### config.mk
export PLATFORM = ihp-sg13g2
export DESIGN_NAME = mul_share_arbiter_flat
export DESIGN_NICKNAME = d
export VERILOG_FILES = /design/src/rtl/mul_share_arbiter_if.sv /design/src/rtl/mul_share_arbiter.sv /design/src/flat_wrapper.sv
export SDC_FILE = /design/constraint.sdc
export NUM_CORES = 1
export LEC_CHECK = 0
export BUFFER_PORTS_ARGS = -buffer_cell sg13g2_buf_2
export CAP_MARGIN = 10
export CELL_PAD_IN_SITES_DETAIL_PLACEMENT = 1
export CELL_PAD_IN_SITES_GLOBAL_PLACEMENT = 2
export CORE_MARGIN = 20
export CORE_UTILIZATION = 23
export DETAILED_ROUTE_END_ITERATION = 16
export GPL_TIMING_DRIVEN = 0
export PLACE_DENSITY = 0.94
export SLEW_MARGIN = 25
export SYNTH_ARGS = -nofsm -noshare
export SYNTH_HDL_FRONTEND = slang
export SYNTH_SLANG_ARGS = --single-unit
export TNS_END_PERCENT = 10
### constraint.sdc
create_clock -name clk -period 2.6 [get_ports clk]
set_input_delay 0.52 -clock clk [delete_from_list [all_inputs] [get_ports clk]]
set_output_delay 0.52 -clock clk [all_outputs]
set_load 0.1 [all_outputs]
### src/rtl/mul_share_arbiter_if.sv
// Handshake/bus bundle for mul_share_arbiter: requester operands, multiplier link,
// tagged responses and halt/drain control.
interface mul_share_arbiter_if #(
   parameter int unsigned WIDTH = 8,
   parameter int unsigned NREQ  = 4,
   parameter int unsigned IDW   = 2
);
   logic [NREQ-1:0]       req_valid;
   logic [NREQ-1:0]       req_ready;
   logic [NREQ*WIDTH-1:0] req_a;
   logic [NREQ*WIDTH-1:0] req_b;
   logic [WIDTH-1:0]      mul_a;
   logic [WIDTH-1:0]      mul_b;
   logic [2*WIDTH-1:0]    mul_z;
   logic                  rsp_valid;
   logic [IDW-1:0]        rsp_id;
   logic [2*WIDTH-1:0]    rsp_z;
   logic                  halt_req;
   logic                  halted;
   logic [IDW+1:0]        inflight;

   // System side: requesters, the multiplier product and halt control.
   modport master (
      output req_valid, req_a, req_b, mul_z, halt_req,
      input  req_ready, mul_a, mul_b, rsp_valid, rsp_id, rsp_z, halted, inflight
   );

   modport slave (
      input  req_valid, req_a, req_b, mul_z, halt_req,
      output req_ready, mul_a, mul_b, rsp_valid, rsp_id, rsp_z, halted, inflight
   );
endinterface

### src/rtl/mul_share_arbiter.sv
// Round-robin sharing of one pipelined multiplier among NREQ requesters, with ID-tagged
// responses and a halt/drain FSM. Optional macro MUL_ARB_RSP_REG_EN registers the response.
module mul_share_arbiter #(
   parameter int unsigned WIDTH   = 8,
   parameter int unsigned NREQ    = 4,
   parameter int unsigned IDW     = 2,
   parameter int unsigned MUL_LAT = 2
) (
   input logic                 clk,
   input logic                 rst_n,
   mul_share_arbiter_if.slave  bus
);

   typedef enum logic [1:0] {
      RUN,
      DRAIN,
      HALTED
   } state_e;

   localparam logic [IDW:0]   NREQ_W  = (IDW+1)'(NREQ);
   localparam logic [IDW:0]   ONE_P   = (IDW+1)'(1);
   localparam logic [IDW+1:0] ONE_INF = (IDW+2)'(1);

   state_e               state_q;
   logic                 halted_q;
   logic [IDW-1:0]       rr_ptr_q, rr_ptr_d;
   logic [IDW+1:0]       inflight_q, inflight_d;
   logic [MUL_LAT-1:0]   vld_q;
   logic [IDW-1:0]       id_q [MUL_LAT];

   logic [2**IDW-1:0]    vld_ext;
   logic                 found;
   logic [IDW-1:0]       win;
   logic [IDW:0]         idx;
   logic [IDW:0]         ptr_inc;
   logic                 grant_en;
   logic [NREQ-1:0]      ready;
   logic [WIDTH-1:0]     mul_a_d, mul_b_d;
   logic                 rsp_fire;

   // Rotating search starting at rr_ptr_q; vld_ext pads to a power of two for clean indexing.
   always_comb begin
      vld_ext            = '0;
      vld_ext[NREQ-1:0]  = bus.req_valid;
      found              = 1'b0;
      win                = '0;
      idx                = '0;
      for (int unsigned i = 0; i < NREQ; i++) begin
         idx = {1'b0, rr_ptr_q} + (IDW+1)'(i);
         if (idx >= NREQ_W) idx = idx - NREQ_W;
         if (!found && vld_ext[idx[IDW-1:0]]) begin
            found = 1'b1;
            win   = idx[IDW-1:0];
         end
      end
   end

   assign grant_en = found && (state_q == RUN) && !bus.halt_req;

   always_comb begin
      ready   = '0;
      mul_a_d = '0;
      mul_b_d = '0;
      for (int unsigned i = 0; i < NREQ; i++) begin
         if (found && (win == IDW'(i))) begin
            mul_a_d  = bus.req_a[i*WIDTH +: WIDTH];
            mul_b_d  = bus.req_b[i*WIDTH +: WIDTH];
            ready[i] = grant_en;
         end
      end
   end

   assign bus.req_ready = ready;
   assign bus.mul_a     = mul_a_d;
   assign bus.mul_b     = mul_b_d;

   always_comb begin
      ptr_inc  = {1'b0, win} + ONE_P;
      rr_ptr_d = rr_ptr_q;
      if (grant_en) rr_ptr_d = (ptr_inc == NREQ_W) ? '0 : ptr_inc[IDW-1:0];
   end

   always_comb begin
      inflight_d = inflight_q;
      case ({grant_en, rsp_fire})
         2'b10:   inflight_d = inflight_q + ONE_INF;
         2'b01:   inflight_d = inflight_q - ONE_INF;
         default: inflight_d = inflight_q;
      endcase
   end

   always_ff @(posedge clk or negedge rst_n) begin
      if (!rst_n) begin
         rr_ptr_q   <= '0;
         inflight_q <= '0;
      end else begin
         rr_ptr_q   <= rr_ptr_d;
         inflight_q <= inflight_d;
      end
   end

   // Tag shift register tracks the multiplier pipeline one-for-one; it never stalls.
   always_ff @(posedge clk or negedge rst_n) begin
      if (!rst_n) begin
         vld_q <= '0;
         for (int unsigned i = 0; i < MUL_LAT; i++) id_q[i] <= '0;
      end else begin
         vld_q[0] <= grant_en;
         id_q[0]  <= win;
         for (int unsigned i = 1; i < MUL_LAT; i++) begin
            vld_q[i] <= vld_q[i-1];
            id_q[i]  <= id_q[i-1];
         end
      end
   end

`ifdef MUL_ARB_RSP_REG_EN
   logic               rsp_valid_q;
   logic [IDW-1:0]     rsp_id_q;
   logic [2*WIDTH-1:0] rsp_z_q;

   always_ff @(posedge clk or negedge rst_n) begin
      if (!rst_n) begin
         rsp_valid_q <= 1'b0;
         rsp_id_q    <= '0;
         rsp_z_q     <= '0;
      end else begin
         rsp_valid_q <= vld_q[MUL_LAT-1];
         rsp_id_q    <= id_q[MUL_LAT-1];
         rsp_z_q     <= bus.mul_z;
      end
   end

   assign rsp_fire = rsp_valid_q;
   assign bus.rsp_id = rsp_id_q;
   assign bus.rsp_z  = rsp_z_q;
`else
   assign rsp_fire = vld_q[MUL_LAT-1];
   assign bus.rsp_id = id_q[MUL_LAT-1];
   assign bus.rsp_z  = bus.mul_z;
`endif

   assign bus.rsp_valid = rsp_fire;
   assign bus.inflight  = inflight_q;
   assign bus.halted    = halted_q;

   // DRAIN ignores halt_req: a drain always completes to HALTED before RUN resumes.
   always_ff @(posedge clk or negedge rst_n) begin
      if (!rst_n) begin
         state_q  <= RUN;
         halted_q <= 1'b0;
      end else begin
         case (state_q)
            RUN: begin
               if (bus.halt_req) state_q <= DRAIN;
            end
            DRAIN: begin
               if (inflight_q == '0) begin
                  state_q  <= HALTED;
                  halted_q <= 1'b1;
               end
            end
            HALTED: begin
               if (!bus.halt_req) begin
                  state_q  <= RUN;
                  halted_q <= 1'b0;
               end
            end
            default: begin
               state_q  <= RUN;
               halted_q <= 1'b0;
            end
         endcase
      end
   end

endmodule

### src/flat_wrapper.sv
// flat-port wrapper written by rule: the top's interface ports become plain ports
module mul_share_arbiter_flat 
#(
   parameter int unsigned WIDTH   = 8,
   parameter int unsigned NREQ    = 4,
   parameter int unsigned IDW     = 2,
   parameter int unsigned MUL_LAT = 2
)
  (clk, rst_n, bus_req_valid, bus_req_a, bus_req_b, bus_mul_z, bus_halt_req, bus_req_ready, bus_mul_a, bus_mul_b, bus_rsp_valid, bus_rsp_id, bus_rsp_z, bus_halted, bus_inflight);
  mul_share_arbiter_if #(.WIDTH(WIDTH), .NREQ(NREQ), .IDW(IDW)) bus_i ();
  input logic clk;
  input logic rst_n;
  input wire logic [$bits(bus_i.req_valid)-1:0] bus_req_valid;
  input wire logic [$bits(bus_i.req_a)-1:0] bus_req_a;
  input wire logic [$bits(bus_i.req_b)-1:0] bus_req_b;
  input wire logic [$bits(bus_i.mul_z)-1:0] bus_mul_z;
  input wire logic [$bits(bus_i.halt_req)-1:0] bus_halt_req;
  output wire logic [$bits(bus_i.req_ready)-1:0] bus_req_ready;
  output wire logic [$bits(bus_i.mul_a)-1:0] bus_mul_a;
  output wire logic [$bits(bus_i.mul_b)-1:0] bus_mul_b;
  output wire logic [$bits(bus_i.rsp_valid)-1:0] bus_rsp_valid;
  output wire logic [$bits(bus_i.rsp_id)-1:0] bus_rsp_id;
  output wire logic [$bits(bus_i.rsp_z)-1:0] bus_rsp_z;
  output wire logic [$bits(bus_i.halted)-1:0] bus_halted;
  output wire logic [$bits(bus_i.inflight)-1:0] bus_inflight;
  assign bus_i.req_valid = bus_req_valid;
  assign bus_i.req_a = bus_req_a;
  assign bus_i.req_b = bus_req_b;
  assign bus_i.mul_z = bus_mul_z;
  assign bus_i.halt_req = bus_halt_req;
  assign bus_req_ready = bus_i.req_ready;
  assign bus_mul_a = bus_i.mul_a;
  assign bus_mul_b = bus_i.mul_b;
  assign bus_rsp_valid = bus_i.rsp_valid;
  assign bus_rsp_id = bus_i.rsp_id;
  assign bus_rsp_z = bus_i.rsp_z;
  assign bus_halted = bus_i.halted;
  assign bus_inflight = bus_i.inflight;
  mul_share_arbiter #(.WIDTH(WIDTH), .NREQ(NREQ), .IDW(IDW), .MUL_LAT(MUL_LAT)) u_core (.clk(clk), .rst_n(rst_n), .bus(bus_i));
endmodule
* After elaboration in Yosys (flattened, before gate mapping)
Index checks and enable logic that the tools add are counted.
** Cells by class
- Order comparisons :: 8
- Reductions and logical operators :: 19
- Muxes and demuxes :: 41
- $add $sub $neg :: 10
- Bitwise logic cells :: 1
- Eq/ne operators :: 11
** Operator list (count)
- $mux 8 :: 8
- $mux 2 :: 12
- $mux 1 :: 14
- $lt 2x3->1 const B :: 4
- $ge 3x3->1 const B :: 3
- $logic_and 1x1->1 :: 9
- $bmux 1 s2 :: 4
- $eq 2x2->1 const B :: 4
- $pmux 4 s2 :: 1
- $sub 2x1->2 const B :: 4
- $add 2x1->3 const B :: 2
- $add 2x2->3 const B :: 2
- $eq 2x1->1 const B :: 3
- $pmux 2 s3 :: 1
- $reduce_and 3->1 :: 2
- $add 4x1->4 const B :: 1
- $logic_not 1->1 :: 4
- $logic_not 2->1 :: 2
- $logic_not 4->1 :: 1
- $ne 2x2->1 const B :: 2
- $sub 4x1->4 const B :: 1
- $eq 3x3->1 const B :: 1
- $ge 2x3->1 const B :: 1
- $pmux 1 s3 :: 1
- other kinds (3) :: 3
** Storage, ports and cells
- Bits in registers :: 15
- Input port bits :: 87
- Output and inout bits :: 44
- Logic and storage cells :: 97

* Logic depth before layout (Yosys ltp)
- Depth in word-level cells :: 20
- Depth in mapped cells :: 7
- Mapped depth without buffers :: 6

* Worst setup path after synthesis
No wires, ideal clock.
- Kind :: input port to output port
- Start point :: input port bus_req_valid[1]
- End point :: output port bus_req_ready[2]
- Stages :: 6
- Data required time :: 2.080 ns
- Arrival :: 2.240 ns
- Path buffers :: 2
- Slack :: -0.160 ns
- Path through :: inv_1 mux2_1 a221oi_1 buf_2 buf_2 nor4_1
** Between the ends
- Longest elaborated chain between the ends :: 15
- Elaborated cells on any way between the ends :: 27
- Those cells by class :: eq/ne: 1; mux: 17; reduce/logical: 9
** Ends and longest elaborated chain
- start: declaration :: RTL line flat_wrapper.sv:13 : input wire logic [$bits(bus_i.req_valid)-1:0] bus_req_valid;
- $bmux 1 s2 :: RTL line mul_share_arbiter.sv:51 : if (!found && vld_ext[idx[IDW-1:0]]) begin
- $mux 1 (not written as such) :: RTL line mul_share_arbiter.sv:51
- $mux 1 :: RTL line mul_share_arbiter.sv:51
- $logic_not 1->1 :: RTL line mul_share_arbiter.sv:51
- $logic_and 1x1->1 :: RTL line mul_share_arbiter.sv:51
- $mux 1 :: RTL line mul_share_arbiter.sv:51
- $logic_not 1->1 :: RTL line mul_share_arbiter.sv:51
- $logic_and 1x1->1 :: RTL line mul_share_arbiter.sv:51
- $mux 1 :: RTL line mul_share_arbiter.sv:51
- $logic_not 1->1 :: RTL line mul_share_arbiter.sv:51
- $logic_and 1x1->1 :: RTL line mul_share_arbiter.sv:51
- $mux 2 * :: RTL line mul_share_arbiter.sv:51
- via u_core.win[0] :: RTL line mul_share_arbiter.sv:33 : logic [IDW-1:0] win;
- $eq 2x2->1 * :: RTL line mul_share_arbiter.sv:65 : if (found && (win == IDW'(i))) begin
- $logic_and 1x1->1 * :: RTL line mul_share_arbiter.sv:65
- $mux 1 * :: RTL line mul_share_arbiter.sv:65
- end: declaration :: RTL line flat_wrapper.sv:18 : output wire logic [$bits(bus_i.req_ready)-1:0] bus_req_ready;
Mark *: on every way through the listed nets, which the timed path passes. The rest lies on a longest branch. The select of a mux whose other input is x is not followed.

* Final worst setup path
- Start point :: input port bus_req_valid[1]
- End point :: output port bus_req_ready[3]
The elaborated chain is that of the path after synthesis.

==> impl_metrics.ini <==
[status]
run_status = complete, no violations

[route]
drc_errors = 0
uppermost_metal_layer_occupied_by_signal_nets = Metal4
ant_nets = 0
routed_wire_length_per_instance_um = 32.4
routedLengthmetal2_um = 4140
viasPerCell = 4.86
route.metal4.wl_um = 13
metal3RoutedLength_um = 3910
dr.first_iter.drc_count = 30
dr_total_vias = 1209
drt-pass1-iter-count = 4
totalWireLength_um = 8070

[power_and_ir_drop]
power-per-cell-area_nw_per_um2 = 508
internal_power_uw = 854
power.share.clock_pct = 7.0
combinationalPowerShare_pct = 66.5
switching_share_of_power_pct = 50.3
irDropWorstVdd_mv = 4.19
netSwitchingPower_uw = 863
power.leakage_uw = 0.360
p_seq_share_pct = 26.5

[synthesis]
synth-seq-area-share_pct = 33.3
synth_most_common_cell = buf_1
ys.warnings.count = 1
syn-instance-count = 122
synth_compound_area_share_pct = 4.20
synthDistinctLibCells = 25
mappedNetlistArea_um2 = 2200
yosys-top-cells-count = 20 x buf_1, 19 x nor2b_1, 16 x mux4_1
yosys.area_share.xor_xnor_pct = 3.95
synth-seq-cells = 15
postSynth.topFlopCell = dfrbpq_1
post_synthesis_mux_area_share_pct = 29.3
yosys-top-cells-area = dfrbpq_1 33%, mux4_1 28%, nor2b_1 7.8%
dominant_combinational_cell_family_by_area_after_synthesis = multiplexers
leading_area_contributor_after_synthesis = dfrbpq_1
area_share_of_and_or_nand_nor_cells_after_synthesis_pct = 18.2
syn_nets = 209
yosys.area.top_type_share_pct = 33.3
avgSynthCellArea_um2 = 18.1

[clock_network]
cts_post_setup_buffers_inserted = 0
post_cts_hold_buffer_count = 0
clock_path_buffers = 2
cts_root_buffer = buf_4
clock_sink_count = 15
cts_buffers = 5
cts_tree = done
h-tree-depth = 2
clk_pin_slew_worst_setup_hold_paths_ns = 0.03
clkLatencyLatePin_ns = 0.18

[finish]
diodes = 0
share_of_layout_cells_above_drive_strength_1_pct = 51.4
areaGrowthSynthToFinish_pct = 53.3
layout.nets = 337

[worst_setup_path]
crit_path_start_kind = input pin
worstPathArrival_ns = 1.93
crit_type = input pin to output port
path_max_fanout = 8
cp.required_ns = 2.08
critPathCaptureType = output port

[sta]
slew-limit-headroom_pct = 83.4
skew_ns = 0.000799
postLayoutSetupSlackWorst_ns = 0.149
setup-violations-final = 0
grt_setup_unrepaired = no
final-max-slew-violation-count = 0
worst_hold_slack_ns = 0.196
worstMarginPinSlew_ns = 0.417
max_freq_mhz = 408
totalNegativeSetupSlack_ns = 0
fin_crit_ns = 2.45
post_route_clock_period_utilization_pct = 94.3
hold_viol_final = 0
pins_over_their_fanout_limit = 0

[place]
final_gp_congestion = 0.635
placement.io_buffers = 114
dp.final_hpwl_um = 7280
dp_worst_setup_slack_ns = 0.0618

[floorplan]
design.portCount = 131
dieArea_um2 = 19000
total_number_of_tap_cells = 0
die_height_um = 138
rows = 25
die_width_um = 138
core_area_um2 = 9210
initial_core_util_pct = 23.9

[global_route]
grt_max_degree = 9
antenna_found_initial = 0
grt_first_pass_wirelength_um = 11200
grt_use_total_pct = 5.62
grt_remaining_overflow = 0
first_global_vias = 1391

[hold_path]
min_path_type = flip-flop to flip-flop

[run]
max_cap_viol_count = 0
## final cells by class
type	count	area [um2]
Clock buffer	5	72.6
Multi-Input combinational cell	76	1240
Clock inverter	1	5.44
Fill cell	693	5830
Buffer	25	205
Sequential cell	15	735
Inverter	6	38.1
Timing Repair Buffer	121	1090
## state kept, by name (all words and copies together), names as in the netlist
signal               cells
u_core.bus.inflight      4
u_core.id_q              2
u_core.rr_ptr_q          2
u_core.vld_q             2
u_core.bus.halted        1
u_core.state_q           2
u_core.bus.rsp_id        2
## power by group through the flow
stage	clock network (uW)	logic (uW)	registers, uW
after floorplan	0	802	565
after global placement	0	1120	453
after detailed placement	0	1150	457
after CTS	123	1160	456
after global routing	133	1190	462
final	120	1140	454
## per-stage QoR
stage,instances,power [uW],utilization (%),instance area [um2]
3_3_place_gp,236,1580,35.3,3250
5_1_grt,249,1780,36.7,3380
3_5_place_dp,243,1610,35.8,3300
6_report,249,1720,36.7,3380
2_1_floorplan,122,1370,-,2220
4_1_cts,249,1730,36.7,3380
## layout by cell type, fill, tap and decap left out
cell / Yosys / final
nand4_1: 2 / 2
o21ai_1: 4 / 4
mux4_1: 16 / 16
buf_8: 1 / 1
nand3b_1: 1 / 1
buf_4: 0 / 5
nor3_1: 3 / 3
nor2_1: 6 / 6
a21oi_1: 3 / 3
xnor2_1: 5 / 5
and4_1: 1 / 1
nand2_1: 6 / 6
inv_1: 5 / 6
nand3_1: 1 / 1
inv_4: 1 / 1
xor2_1: 1 / 1
dfrbpq_1: 15 / 15
nor2b_1: 19 / 19
or4_1: 1 / 1
mux2_1: 2 / 2
a221oi_1: 2 / 2
buf_1: 20 / 26
nand2b_1: 1 / 1
nor4_2: 1 / 2
buf_2: 4 / 119
## logic make-up (layout without fill, tap and decap cells)
| family | Yosys count | in the layout |
|---|---|---|
| AO/OA/AOI/OAI | 9 | 9 |
| multiplexers | 18 | 18 |
| flip-flops | 15 | 15 |
| buffers and inverters | 31 | 158 |
| AND/OR/NAND/NOR | 43 | 43 |
| XOR/XNOR | 6 | 6 |
## path summary, 6_finish.rpt
check / start / to / slack (ns) / cells after the start
setup reg to reg: u_core.rr_ptr_q[1] / u_core.rr_ptr_q[1] / 1.21 / 7
hold reg to reg: u_core.id_q[2] / u_core.bus.rsp_id[0] / 0.20 / 0
max in group asynchronous: rst_n / u_core.rr_ptr_q[0] / 1.83 / 2
hold / removal: u_core.id_q[2] / u_core.bus.rsp_id[0] / 0.20 / 0
min in group asynchronous: rst_n / u_core.bus.inflight[2] / 0.74 / 2
setup / recovery: bus_req_valid[1] / bus_req_ready[3] / 0.15 / 10
## timing repair
| action | in CTS | in global routing |
|---|---|---|
| endpoints found under the setup margin | 0 | 5 |
| gates resized for setup | 0 | 1 |
| hold endpoints to repair | 0 | 0 |
## worst max-delay path, cell delays in order
cell and delay (ns):
buf_2 0.07, inv_1 0.04, mux2_1 0.12, a221oi_1 0.13, buf_2 0.16, buf_2 0.11, buf_1 0.24, nand2_1 0.12
nor3_1 0.15, buf_2 0.26
## routing by layer
metal   global-route usage, %  up-vias
Metal2                   13.0      500
Metal3                   9.83        6
Metal4                      0        0
Metal5                      0        -
Metal1                      -      703
No activity file was read; power rests on OpenSTA's default activity.
